[src/rtl/sync_debounce_edge_pkg.sv]
// Shared definitions for the debounce/edge-detect slice.
//   clog2_min1 : counter width helper, never returns 0 so a single-state
//                counter still has a legal 1-bit register.
package sync_debounce_edge_pkg;

  function automatic int unsigned clog2_min1(input int unsigned v);
    return (v <= 1) ? 1 : $clog2(v);
  endfunction

endpackage

[src/rtl/sync_debounce_edge_debounce_bit.sv]
// debounce_bit: single-bit debounce cell with registered edge pulses.
//   i_clk, i_rst_n : clock, async active-low reset
//   i_data         : synchronized input bit
//   o_level        : accepted (debounced) level
//   o_rise/o_fall  : registered one-cycle acceptance pulses
//   o_rise_nxt/o_fall_nxt : next-state pulse values, so the parent can register
//                           an aggregate aligned with o_rise/o_fall
module debounce_bit
  import sync_debounce_edge_pkg::*;
#(
  parameter int unsigned DEBOUNCE_CYCLES = 4,
  parameter logic        INIT_LEVEL      = 1'b0
) (
  input  logic i_clk,
  input  logic i_rst_n,
  input  logic i_data,
  output logic o_level,
  output logic o_rise,
  output logic o_fall,
  output logic o_rise_nxt,
  output logic o_fall_nxt
);

  localparam int unsigned   CW    = clog2_min1(DEBOUNCE_CYCLES);
  localparam logic [CW-1:0] C_MAX = CW'(DEBOUNCE_CYCLES - 1);

  logic          r_level;
  logic [CW-1:0] r_cnt;
  logic          r_rise, r_fall;
  logic          w_diff, w_accept;
  logic [CW-1:0] w_cnt_nxt;

  assign w_diff   = i_data ^ r_level;
  // Acceptance happens on the DEBOUNCE_CYCLES-th consecutive differing
  // sample; the counter is cleared there, so it can never wrap.
  assign w_accept = w_diff && (r_cnt == C_MAX);

  always_comb begin
    w_cnt_nxt = '0;
    if (w_diff && !w_accept) w_cnt_nxt = r_cnt + 1'b1;
  end

  assign o_rise_nxt = w_accept &  i_data;
  assign o_fall_nxt = w_accept & ~i_data;

  always_ff @(posedge i_clk or negedge i_rst_n) begin
    if (!i_rst_n) begin
      r_level <= INIT_LEVEL;
      r_cnt   <= '0;
      r_rise  <= 1'b0;
      r_fall  <= 1'b0;
    end else begin
      if (w_accept) r_level <= i_data;
      r_cnt  <= w_cnt_nxt;
      r_rise <= o_rise_nxt;
      r_fall <= o_fall_nxt;
    end
  end

  assign o_level = r_level;
  assign o_rise  = r_rise;
  assign o_fall  = r_fall;

endmodule

[src/rtl/sync_debounce_edge.sv]
// sync_debounce_edge: per-bit debounce filter with rise/fall pulses, placed
// after a synchronizer.
//   i_clk, i_rst_n : clock, async active-low reset
//   i_data         : DATA_WIDTH vector already synchronous to i_clk
//   o_level        : debounced levels
//   o_rise/o_fall  : one-cycle pulses on accepted 0->1 / 1->0 changes
//   o_any_change   : registered OR of all pulses, aligned with them
module sync_debounce_edge
  import sync_debounce_edge_pkg::*;
#(
  parameter int unsigned DATA_WIDTH      = 8,
  parameter int unsigned DEBOUNCE_CYCLES = 4,
  parameter logic        INIT_LEVEL      = 1'b0
) (
  input  logic                  i_clk,
  input  logic                  i_rst_n,
  input  logic [DATA_WIDTH-1:0] i_data,
  output logic [DATA_WIDTH-1:0] o_level,
  output logic [DATA_WIDTH-1:0] o_rise,
  output logic [DATA_WIDTH-1:0] o_fall,
  output logic                  o_any_change
);

  logic [DATA_WIDTH-1:0] w_rise_nxt, w_fall_nxt;
  logic                  r_any;

  for (genvar k = 0; k < DATA_WIDTH; k++) begin : g_bit
    debounce_bit #(
      .DEBOUNCE_CYCLES (DEBOUNCE_CYCLES),
      .INIT_LEVEL      (INIT_LEVEL)
    ) u_bit (
      .i_clk      (i_clk),
      .i_rst_n    (i_rst_n),
      .i_data     (i_data[k]),
      .o_level    (o_level[k]),
      .o_rise     (o_rise[k]),
      .o_fall     (o_fall[k]),
      .o_rise_nxt (w_rise_nxt[k]),
      .o_fall_nxt (w_fall_nxt[k])
    );
  end

  // Reduce the next-state pulses so the flag lands in the same cycle as them.
  always_ff @(posedge i_clk or negedge i_rst_n) begin
    if (!i_rst_n) r_any <= 1'b0;
    else          r_any <= |(w_rise_nxt | w_fall_nxt);
  end

  assign o_any_change = r_any;

endmodule

[config.mk]
export PLATFORM = ihp-sg13g2
export DESIGN_NAME = sync_debounce_edge
export DESIGN_NICKNAME = d
export VERILOG_FILES = /design/src/rtl/sync_debounce_edge_pkg.sv /design/src/rtl/sync_debounce_edge_debounce_bit.sv /design/src/rtl/sync_debounce_edge.sv
export SDC_FILE = /design/constraint.sdc
export NUM_CORES = 1
export LEC_CHECK = 0
export ABC_AREA = 0
export BUFFER_PORTS_ARGS = -buffer_cell sg13g2_buf_4
export CORE_ASPECT_RATIO = 1.4
export CORE_MARGIN = 20
export CORE_UTILIZATION = 48
export CTS_CLUSTER_DIAMETER = 60
export DETAILED_ROUTE_END_ITERATION = 16
export GPL_TIMING_DRIVEN = 0
export PLACE_DENSITY = 0.76
export SETUP_SLACK_MARGIN = 0.5
export SLEW_MARGIN = 30
export SYNTH_ARGS = -nofsm -noshare
export SYNTH_HDL_FRONTEND = slang
export SYNTH_SLANG_ARGS = --single-unit
[constraint.sdc]
create_clock -name i_clk -period 0.8 [get_ports i_clk]
set_clock_uncertainty 0.05 [all_clocks]
set_input_delay 0.12 -clock i_clk [delete_from_list [all_inputs] [get_ports i_clk]]
set_output_delay 0.12 -clock i_clk [all_outputs]
set_load 0.01 [all_outputs]
==> results_dict.tcl, run 1 <==
set metrics [dict create \
    cts_buffers 9 \
    dr.first_iter.drc_count 69 \
    post-route-min-period_ns 0.8541 \
    cts_tree "done" \
    die-width_um 107.3 \
    grt_pass1_vias 1337 \
    critPathArrivalTime_ns 0.89 \
    synth_nets 170 \
    nNetsFinal 264 \
    ys_warn_count 1 \
    synth_area_sq_um 3045 \
    max_freq_mhz 1171 \
    area_growth_pct 60.31 \
    cpMaxStageDelayCell "dfrbpq_2" \
    tap_cells 0 \
    critPathRequiredTime_ns 0.83 \
    port_buffers 34 \
    wl_per_cell_um 23.66 \
    multi_input_area_sq_um 956.2 \
    path_clk_slew_ns 0.05 \
    leakage_nw 130.6 \
    rsz0062_at_grt "true" \
    nFillCells 212 \
    core_area_sq_um 6053 \
    cp_slowest_stage_delay_ns 0.21 \
    critPathTopFamily "simple AND/OR/NAND/NOR gates" \
    fin_crit_sh 1.068 \
    clock_latency_ns 0.23 \
    antenna_left 0 \
    peakVddDrop_mv 19.34 \
    cp_num_buf_inv 1 \
    clock_sinks 41 \
    cap_violations 0 \
    synth_cell_types 13 \
    synth-seq-area-share 0.6597 \
    hold_viol_final 5 \
    drive_above_1_share 0.6216 \
    violations "hold timing, setup timing" \
    outcome "finished, violations left" \
    dieHeight_um 134.2 \
    start_util 0.5030 \
    crit_chain "buf_1 -> nor3_2 -> nor4_1 -> nand4_1" \
    routabilityCongestion 0.5011 \
    min_path_type "input port to flip-flop" \
    h-tree-depth 3 \
    dp_slack_ns -0.08280 \
    cts.path.max_buffers 2 \
    route.metal3.wl_um 2007 \
    synth_top_cell_by_area "dfrbpq_1" \
    cts_root_buf "buf_4" \
    worst-slew-pin-transition_ns 0.1977 \
    wl_metal2_um 3991 \
    p_per_area_nw_per_um2 1537 \
    crit_type "flip-flop to flip-flop" \
    synth_area_leaders "dfrbpq_1 (66%), xnor2_1 (7.6%), buf_1 (5.7%), nor2_1 (5.5%), nor3_1 (4.2%)" \
    diodes 0 \
    register_area_sq_um 2054 \
    grtUsageTotal 0.06141 \
    die_area_sq_um 14400 \
    synth.ff_latch_count 41 \
    hpwl_um 4035 \
    slew_headroom 0.9211 \
    drt_wl_total_um 6129 \
    dr.pass1.iters 4 \
    fin_ws_ns -0.05411 \
    cp_max_fo 4 \
    wl_metal4_um 130 \
    ioPinCount 35 \
    cp-end-kind "flip-flop" \
    avgSynthCellArea_sq_um 19.03 \
    syn_inst 160 \
    timing.final.max_slew_violations 0 \
    fp-row-count 24 \
    startpoint_type "flip-flop" \
    vias_per_cell 5.077 \
    antenna_found_initial 0 \
    overflow 0 \
    drv_fanout 0 \
    grt_pass1_wl_um 9086 \
    finalSetupViolCount 3 \
    grt_max_degree 9 \
    fin_util 0.8064 \
    synth_top_area_frac 0.6597 \
    drc 0 \
    holdWs_ns -0.01450 \
    num_vias 1315 \
]
## worst reg2reg max path, stage delays in order (launching register included)
cell and delay (ns):
dfrbpq_2 0.21, buf_1 0.08, nor3_2 0.04, nor4_1 0.19, nand4_1 0.13
## registers in the layout, summed over array words and instances (netlist names)
register / cells
g_bit.u_bit.r_cnt: 16
g_bit.u_bit.o_fall: 8
g_bit.u_bit.o_level: 8
g_bit.u_bit.o_rise: 8
o_any_change: 1
## Yosys cell counts (all sizes together)
master / n
buf: 24
dfrbpq: 41
inv: 16
nand2: 11
nand4: 1
nor2: 23
nor3: 16
nor4: 3
o21ai: 3
or2: 6
xnor2: 16
## kinds of logic (layout without fill, tap and decap cells)
family,after synthesis,in the layout,share of synthesized area
AOI/OAI and AO/OA,3,3,0.008939
xor gates and xnor gates,16,16,0.07628
buffers and inverters,40,139,0.08582
DFF,41,41,0.6597
and+or+nand+nor,60,60,0.1692
## per-stage QoR
step | hold WS [ns] | total power [mW] | cells | TNS (ns) | cell area, sq um
2_1_floorplan | 0.1260 | 4.850 | 160 | 0 | 3242
3_3_place_gp | 0.2061 | 5.343 | 194 | -0.04209 | 3736
3_5_place_dp | 0.2120 | 5.477 | 200 | -1.995 | 3779
4_1_cts | -0.02194 | 7.153 | 240 | -0.02946 | 4665
5_1_grt | -0.03669 | 7.813 | 259 | -0.2419 | 4881
6_report | -0.01450 | 7.500 | 259 | -0.09829 | 4881
## per-layer routing
layer | vias to the layer above | GRT usage | share of wire
Metal4 | 0 | 0 | 0.021
Metal3 | 26 | 0.07323 | 0.33
Metal1 | 709 | - | -
Metal5 | - | 0 | 0
Metal2 | 580 | 0.1855 | 0.65
## path summary, 6_finish.rpt
check | from | end | slack [ns] | depth (start not counted)
worst min register to register | g_bit[0].u_bit.r_cnt[0] | g_bit[0].u_bit.r_cnt[0] | 0.22 | 1
worst max register to register | g_bit[7].u_bit.o_level | o_any_change | -0.05 | 4
min in group asynchronous | i_rst_n | g_bit[7].u_bit.r_cnt[1] | 0.09 | 2
worst max-delay path | g_bit[7].u_bit.o_level | o_any_change | -0.05 | 4
max in group asynchronous | i_rst_n | g_bit[4].u_bit.r_cnt[0] | 0.50 | 3
worst min-delay path | i_data[3] | g_bit[3].u_bit.o_fall | -0.01 | 2
## layout make-up
cell class,instances,area share
Multi-Input combinational cell,79,0.1959
Inverter,16,0.02230
Clock inverter,7,0.007807
Sequential cell,41,0.4208
Timing Repair Buffer,83,0.2758
Buffer,24,0.05056
Clock buffer,9,0.02677
## where the power goes
| part | switching, mW | internal, mW |
|---|---|---|
| clock network | 0.468 | 0.439 |
| logic | 1.02 | 1.56 |
| registers | 0.312 | 3.70 |
## cells in the final DEF (no fill, tap or decap), drive strengths merged, types with 3 or more instances in the layout
| cell type | Yosys | routed |
|---|---|---|
| buf | 24 | 116 |
| dfrbpq | 41 | 41 |
| inv | 16 | 23 |
| nand2 | 11 | 11 |
| nor2 | 23 | 23 |
| nor3 | 16 | 16 |
| nor4 | 3 | 3 |
| o21ai | 3 | 3 |
| or2 | 6 | 6 |
| xnor2 | 16 | 16 |
## what timing repair did
| item | 4_1_cts | 5_1_grt |
|---|---|---|
| pin swaps | 19 | 19 |
| gates resized for setup | 79 | 20 |
| setup buffers | 24 | 19 |
| setup endpoints to repair | 107 | 66 |
| endpoints found under the hold margin | 6 | 7 |
(Power assumes the default switching activity.)
==> run 2: changes to the inputs <==
--- a/config.mk
+++ b/config.mk
@@ -6,12 +6,12 @@
 export NUM_CORES = 1
 export LEC_CHECK = 0
 export ABC_AREA = 0
-export BUFFER_PORTS_ARGS = -buffer_cell sg13g2_buf_4
 export CORE_ASPECT_RATIO = 1.4
 export CORE_MARGIN = 20
-export CORE_UTILIZATION = 48
+export CORE_UTILIZATION = 54
 export CTS_CLUSTER_DIAMETER = 60
 export DETAILED_ROUTE_END_ITERATION = 16
+export DONT_BUFFER_PORTS = 1
 export GPL_TIMING_DRIVEN = 0
 export PLACE_DENSITY = 0.76
 export SETUP_SLACK_MARGIN = 0.5
==> results_dict.tcl, run 2 (same netlist as run 1, synthesis figures left out) <==
set metrics [dict create \
    crit_type "flip-flop to flip-flop" \
    post-route-min-period_ns 0.8162 \
    drive_above_1_share 0.5072 \
    dieHeight_um 128.8 \
    ioPinCount 35 \
    clock_latency_ns 0.23 \
    multi_input_area_sq_um 923.5 \
    drt_wl_total_um 4855 \
    finalNonFillerCells 209 \
    grtUsageTotal 0.05348 \
    outcome "finished, violations left" \
    peakVddDrop_mv 20.56 \
    antenna_found_initial 0 \
    min_path_type "input port to flip-flop" \
    h-tree-depth 3 \
    max_freq_mhz 1225 \
    fp-row-count 22 \
    fin_area_sq_um 3910 \
    nFillCells 197 \
    diodes 0 \
    path_clk_slew_ns 0.05 \
    drv_fanout 0 \
    fin_ws_ns -0.01623 \
    cp-end-kind "flip-flop" \
    numPlacedInstances 160 \
    dr.first_iter.drc_count 65 \
    drc 0 \
    slew_headroom 0.9354 \
    antenna_left 0 \
    violations "hold timing, setup timing" \
    startpoint_type "flip-flop" \
    mostFrequentLayoutCell "buf_2" \
    cp_max_fo 2 \
    routabilityCongestion 0.5141 \
    register_area_sq_um 2050 \
    fin_crit_sh 1.020 \
    cts_buffers 9 \
    cts_root_buf "buf_4" \
    largest-register "g_bit.u_bit.r_cnt" \
    grt_max_degree 42 \
    die-width_um 103.5 \
    overflow 0 \
    finalSetupViolCount 4 \
    largest_register_ffs 16 \
    worst-slew-pin-transition_ns 0.1620 \
    timing.final.max_slew_violations 0 \
    hpwl_um 3213 \
    critPathRequiredTime_ns 0.84 \
    die_area_sq_um 13330 \
    port_buffers 0 \
    cp_slowest_stage_delay_ns 0.20 \
    rsz0062_at_grt "true" \
    start_util 0.5822 \
    p_per_area_nw_per_um2 1762 \
    area_growth_pct 28.43 \
    dpl-instance-area_sq_um 3242 \
    cts_tree "done" \
    clock_sinks 41 \
    leakage_nw 118.1 \
    crit_chain "xnor2_1 -> nor2_2 -> nor4_2 -> nand4_1" \
    grt_pass1_vias 1156 \
    cpMaxStageDelayCell "dfrbpq_2" \
    wl_per_cell_um 23.23 \
    tap_cells 0 \
    critPathArrivalTime_ns 0.86 \
    final_cell_mix "buf_2 (26), dfrbpq_2 (23), buf_1 (21), dfrbpq_1 (18), nor2_1 (17)" \
    dr.pass1.iters 4 \
    core_area_sq_um 5229 \
    holdWs_ns -0.1054 \
    num_vias 1103 \
    cts.path.max_buffers 2 \
    grt_pass1_wl_um 7488 \
    vias_per_cell 5.278 \
    hold_viol_final 67 \
    cap_violations 0 \
    nNetsFinal 214 \
    dp_slack_ns -0.09333 \
]
-- run 2: cell types whose count changed in the layout (fill, tap and decap cells not counted), moves of 4 or more --
cell / before / now
buf_1: 25 / 21
buf_4: 17 / 9
buf_8: 33 / 9
buf_2: 37 / 26
-- run 2: path summary, 6_finish.rpt --
kind,start,endpoint,slack [ns],cells after the start
hold reg to reg,g_bit[0].u_bit.r_cnt[0],g_bit[0].u_bit.r_cnt[0],0.22,1
setup reg to reg,g_bit[6].u_bit.o_level,o_any_change,-0.02,4
setup / recovery,g_bit[6].u_bit.o_level,o_any_change,-0.02,4
max in group asynchronous,i_rst_n,g_bit[2].u_bit.o_fall,0.72,0
min in group asynchronous,i_rst_n,g_bit[6].u_bit.o_level,-0.06,0
hold / removal,i_data[3],g_bit[3].u_bit.o_fall,-0.11,1
-- run 2: layer usage --
metal / routed length (um) / up-vias / GRT usage
Metal1: - / 605 / -
Metal2: 3080 / 483 / 0.1582
Metal3: 1732 / 15 / 0.06945
Metal4: 42 / 0 / 0
Metal5: 0 / - / 0
-- run 2: area by class of cell --
cell class                      instances  share of cell area
Inverter                               16             0.03109
Timing Repair Buffer                   33             0.09095
Clock buffer                            9             0.03341
Clock inverter                          7            0.009745
Multi-Input combinational cell         79              0.2362
Sequential cell                        41              0.5244
Buffer                                 24             0.07425
-- run 2: where the power goes --
group	switching, mW	internal (mW)
Combinational	0.812	1.17
Sequential	0.305	3.70
Clock	0.464	0.439
Total	1.58	5.31
-- run 2: critical path, delay by kind of cell, from the launching register on --
family                    cells  cell delay [ns]
and+or+nand+nor               3             0.33
DFF                           1             0.20
xor gates and xnor gates      1             0.11
-- run 2: what timing repair did --
| action | in CTS | in global routing |
|---|---|---|
| gates resized for setup | 31 | 14 |
| setup buffers | 22 | 11 |
| setup endpoints to repair | 66 | 66 |
| endpoints found under the hold margin | 67 | 67 |
| pin swaps | 13 | 11 |
-- run 2: through the flow --
step / total power [mW] / hold WS, ns / setup TNS (ns) / util
final: 6.888 / -0.1054 / -0.03637 / 0.7477
after floorplan: 4.850 / 0.1260 / 0 / -
after global routing: 7.202 / -0.1215 / -0.2673 / 0.7477
after global placement: 5.008 / 0.1284 / -0.06105 / 0.6201
after CTS: 6.659 / -0.1111 / -0.03874 / 0.7210
after detailed placement: 5.096 / 0.1283 / -0.09333 / 0.6201
==> run 3: changes to the inputs <==
--- a/config.mk
+++ b/config.mk
@@ -8,12 +8,12 @@
 export ABC_AREA = 0
 export CORE_ASPECT_RATIO = 1.4
 export CORE_MARGIN = 20
-export CORE_UTILIZATION = 54
+export CORE_UTILIZATION = 50
 export CTS_CLUSTER_DIAMETER = 60
 export DETAILED_ROUTE_END_ITERATION = 16
 export DONT_BUFFER_PORTS = 1
 export GPL_TIMING_DRIVEN = 0
-export PLACE_DENSITY = 0.76
+export PLACE_DENSITY = 0.72
 export SETUP_SLACK_MARGIN = 0.5
 export SLEW_MARGIN = 30
 export SYNTH_ARGS = -nofsm -noshare
==> constraint.sdc (replaced) <==
create_clock -name i_clk -period 0.8 [get_ports i_clk]
set_clock_uncertainty 0.05 [all_clocks]
set_input_delay 0.08 -clock i_clk [delete_from_list [all_inputs] [get_ports i_clk]]
set_output_delay 0.08 -clock i_clk [all_outputs]
set_load 0.01 [all_outputs]
==> results_dict.tcl, run 3 (same netlist as run 1, synthesis figures left out) <==
set metrics [dict create \
    outcome "finished, violations left" \
    violations "hold timing, setup timing" \
    wl_metal2_um 2910 \
    ioPinCount 35 \
    die-width_um 106.0 \
    cts_tree "done" \
    leakage_nw 140.9 \
    critPathTopFamily "simple AND/OR/NAND/NOR gates" \
    dieHeight_um 132.3 \
    grt_pass1_vias 1080 \
    nNetsFinal 214 \
    routabilityCongestion 0.4970 \
    num_vias 1083 \
    drc 0 \
    wl_metal4_um 32 \
    clock_sinks 41 \
    cp_num_buf_inv 0 \
    rsz0062_at_grt "true" \
    worst-slew-pin-transition_ns 0.1436 \
    cp-end-kind "flip-flop" \
    cpMaxStageDelayCell "dfrbpq_2" \
    start_util 0.5325 \
    peakVddDrop_mv 42.50 \
    slew_headroom 0.9427 \
    fin_util 0.6826 \
    finalSetupViolCount 1 \
    hold_depth 1 \
    diodes 0 \
    grt_max_degree 42 \
    cts_buffers 9 \
    mostFrequentLayoutCell "buf_2" \
    cts.path.max_buffers 2 \
    overflow 0 \
    tap_cells 0 \
    wl_per_cell_um 22.82 \
    largest-register "g_bit.u_bit.r_cnt" \
    dr.pass1.iters 4 \
    h-tree-depth 3 \
    clock_latency_ns 0.22 \
    die_area_sq_um 14020 \
    crit_type "flip-flop to flip-flop" \
    path_clk_slew_ns 0.04 \
    grtUsageTotal 0.04816 \
    grt_pass1_wl_um 7041 \
    hold_viol_final 72 \
    drt_wl_total_um 4770 \
    drive_above_1_share 0.5072 \
    cap_violations 0 \
    cp_max_fo 2 \
    route.metal3.wl_um 1827 \
    reg2regPathDepth 4 \
    startpoint_type "flip-flop" \
    critPathRequiredTime_ns 0.84 \
    fp-row-count 23 \
    port_buffers 0 \
    drv_fanout 0 \
    hpwl_um 3213 \
    tns_ns -0.001292 \
    cp_slowest_stage_delay_ns 0.20 \
    fin_crit_sh 1.002 \
    dr.first_iter.drc_count 29 \
    area_growth_pct 28.19 \
    holdWs_ns -0.1407 \
    largest_register_ffs 16 \
    timing.final.max_slew_violations 0 \
    max_freq_mhz 1248 \
    fin_ws_ns -0.001292 \
    critPathArrivalTime_ns 0.84 \
    final_cell_mix "buf_2 (25), dfrbpq_2 (24), buf_1 (23)" \
    crit_chain "xnor2_1 -> nor2_2 -> nor4_2 -> nand4_1" \
    p_per_area_nw_per_um2 1738 \
    post-route-min-period_ns 0.8013 \
    min_path_type "input port to flip-flop" \
    core_area_sq_um 5717 \
    antenna_left 0 \
    cts_root_buf "buf_4" \
    antenna_found_initial 0 \
    vias_per_cell 5.182 \
    worstSetupPathDepth 4 \
]
run 3: cell count changes in the layout (fill, tap and decap cells not counted):
| cell | change |
|---|---|
| nor4_1 | -1 |
| inv_1 | +1 |
| nor4_2 | +1 |
| buf_1 | +2 |
| nor3_1 | -1 |
| buf_2 | -1 |
| buf_8 | -1 |
| inv_2 | +1 |
| dfrbpq_2 | +1 |
| nor3_2 | +1 |
| dfrbpq_1 | -1 |
| inv_4 | -2 |
run 3: power breakdown:
| part | switching (mW) | internal (mW) |
|---|---|---|
| sequential | 0.314 | 3.70 |
| clock | 0.446 | 0.439 |
| combinational | 0.774 | 1.11 |
| total | 1.53 | 5.25 |
run 3: metal layers:
layer	share of wire	track usage	up-vias
Metal5	0	0	-
Metal1	-	-	608
Metal4	0.0067	0	0
Metal2	0.61	0.1335	465
Metal3	0.38	0.06675	10
run 3: area by class of cell:
type,count,area (sq um)
inverter,16,112.5
timing repair buffer,33,366.5
multi-input combinational,79,941.7
sequential,41,2052
buffer,24,261.3
fill,269,1814
clock inverter,7,38.10
clock buffer,9,130.6
run 3: worst paths after layout:
path | start | to | slack, ns
max in group asynchronous | i_rst_n | g_bit[2].u_bit.o_fall | 0.76
min in group asynchronous | i_rst_n | g_bit[6].u_bit.o_rise | -0.09
worst max-delay path | g_bit[6].u_bit.o_level | o_any_change | -0.001
worst min register to register | g_bit[3].u_bit.r_cnt[0] | g_bit[3].u_bit.r_cnt[0] | 0.22
worst max register to register | g_bit[6].u_bit.o_level | o_any_change | -0.001
worst min-delay path | i_data[3] | g_bit[3].u_bit.o_fall | -0.14
run 3: what timing repair did:
| item | 4_1_cts | 5_1_grt |
|---|---|---|
| pin swaps | 7 | 15 |
| gates resized for setup | 23 | 17 |
| setup endpoints to repair | 66 | 66 |
| setup buffers | 17 | 16 |
| endpoints found under the hold margin | 74 | 72 |
| cloned | 0 | 0 |
run 3: per-stage QoR:
stage / total power, mW / std cells / hold slack, ns / worst slack, ns / instance area [sq um]
6_report: 6.783 / 209 / -0.1407 / -0.001292 / 3903
4_1_cts: 6.428 / 193 / -0.1481 / -0.02810 / 3680
3_5_place_dp: 5.087 / 160 / 0.08960 / -0.06737 / 3242
2_1_floorplan: 4.850 / 160 / 0.08600 / 0.04321 / 3242
5_1_grt: 7.115 / 209 / -0.1632 / -0.07324 / 3903
3_3_place_gp: 5.012 / 160 / 0.08862 / -0.06113 / 3242
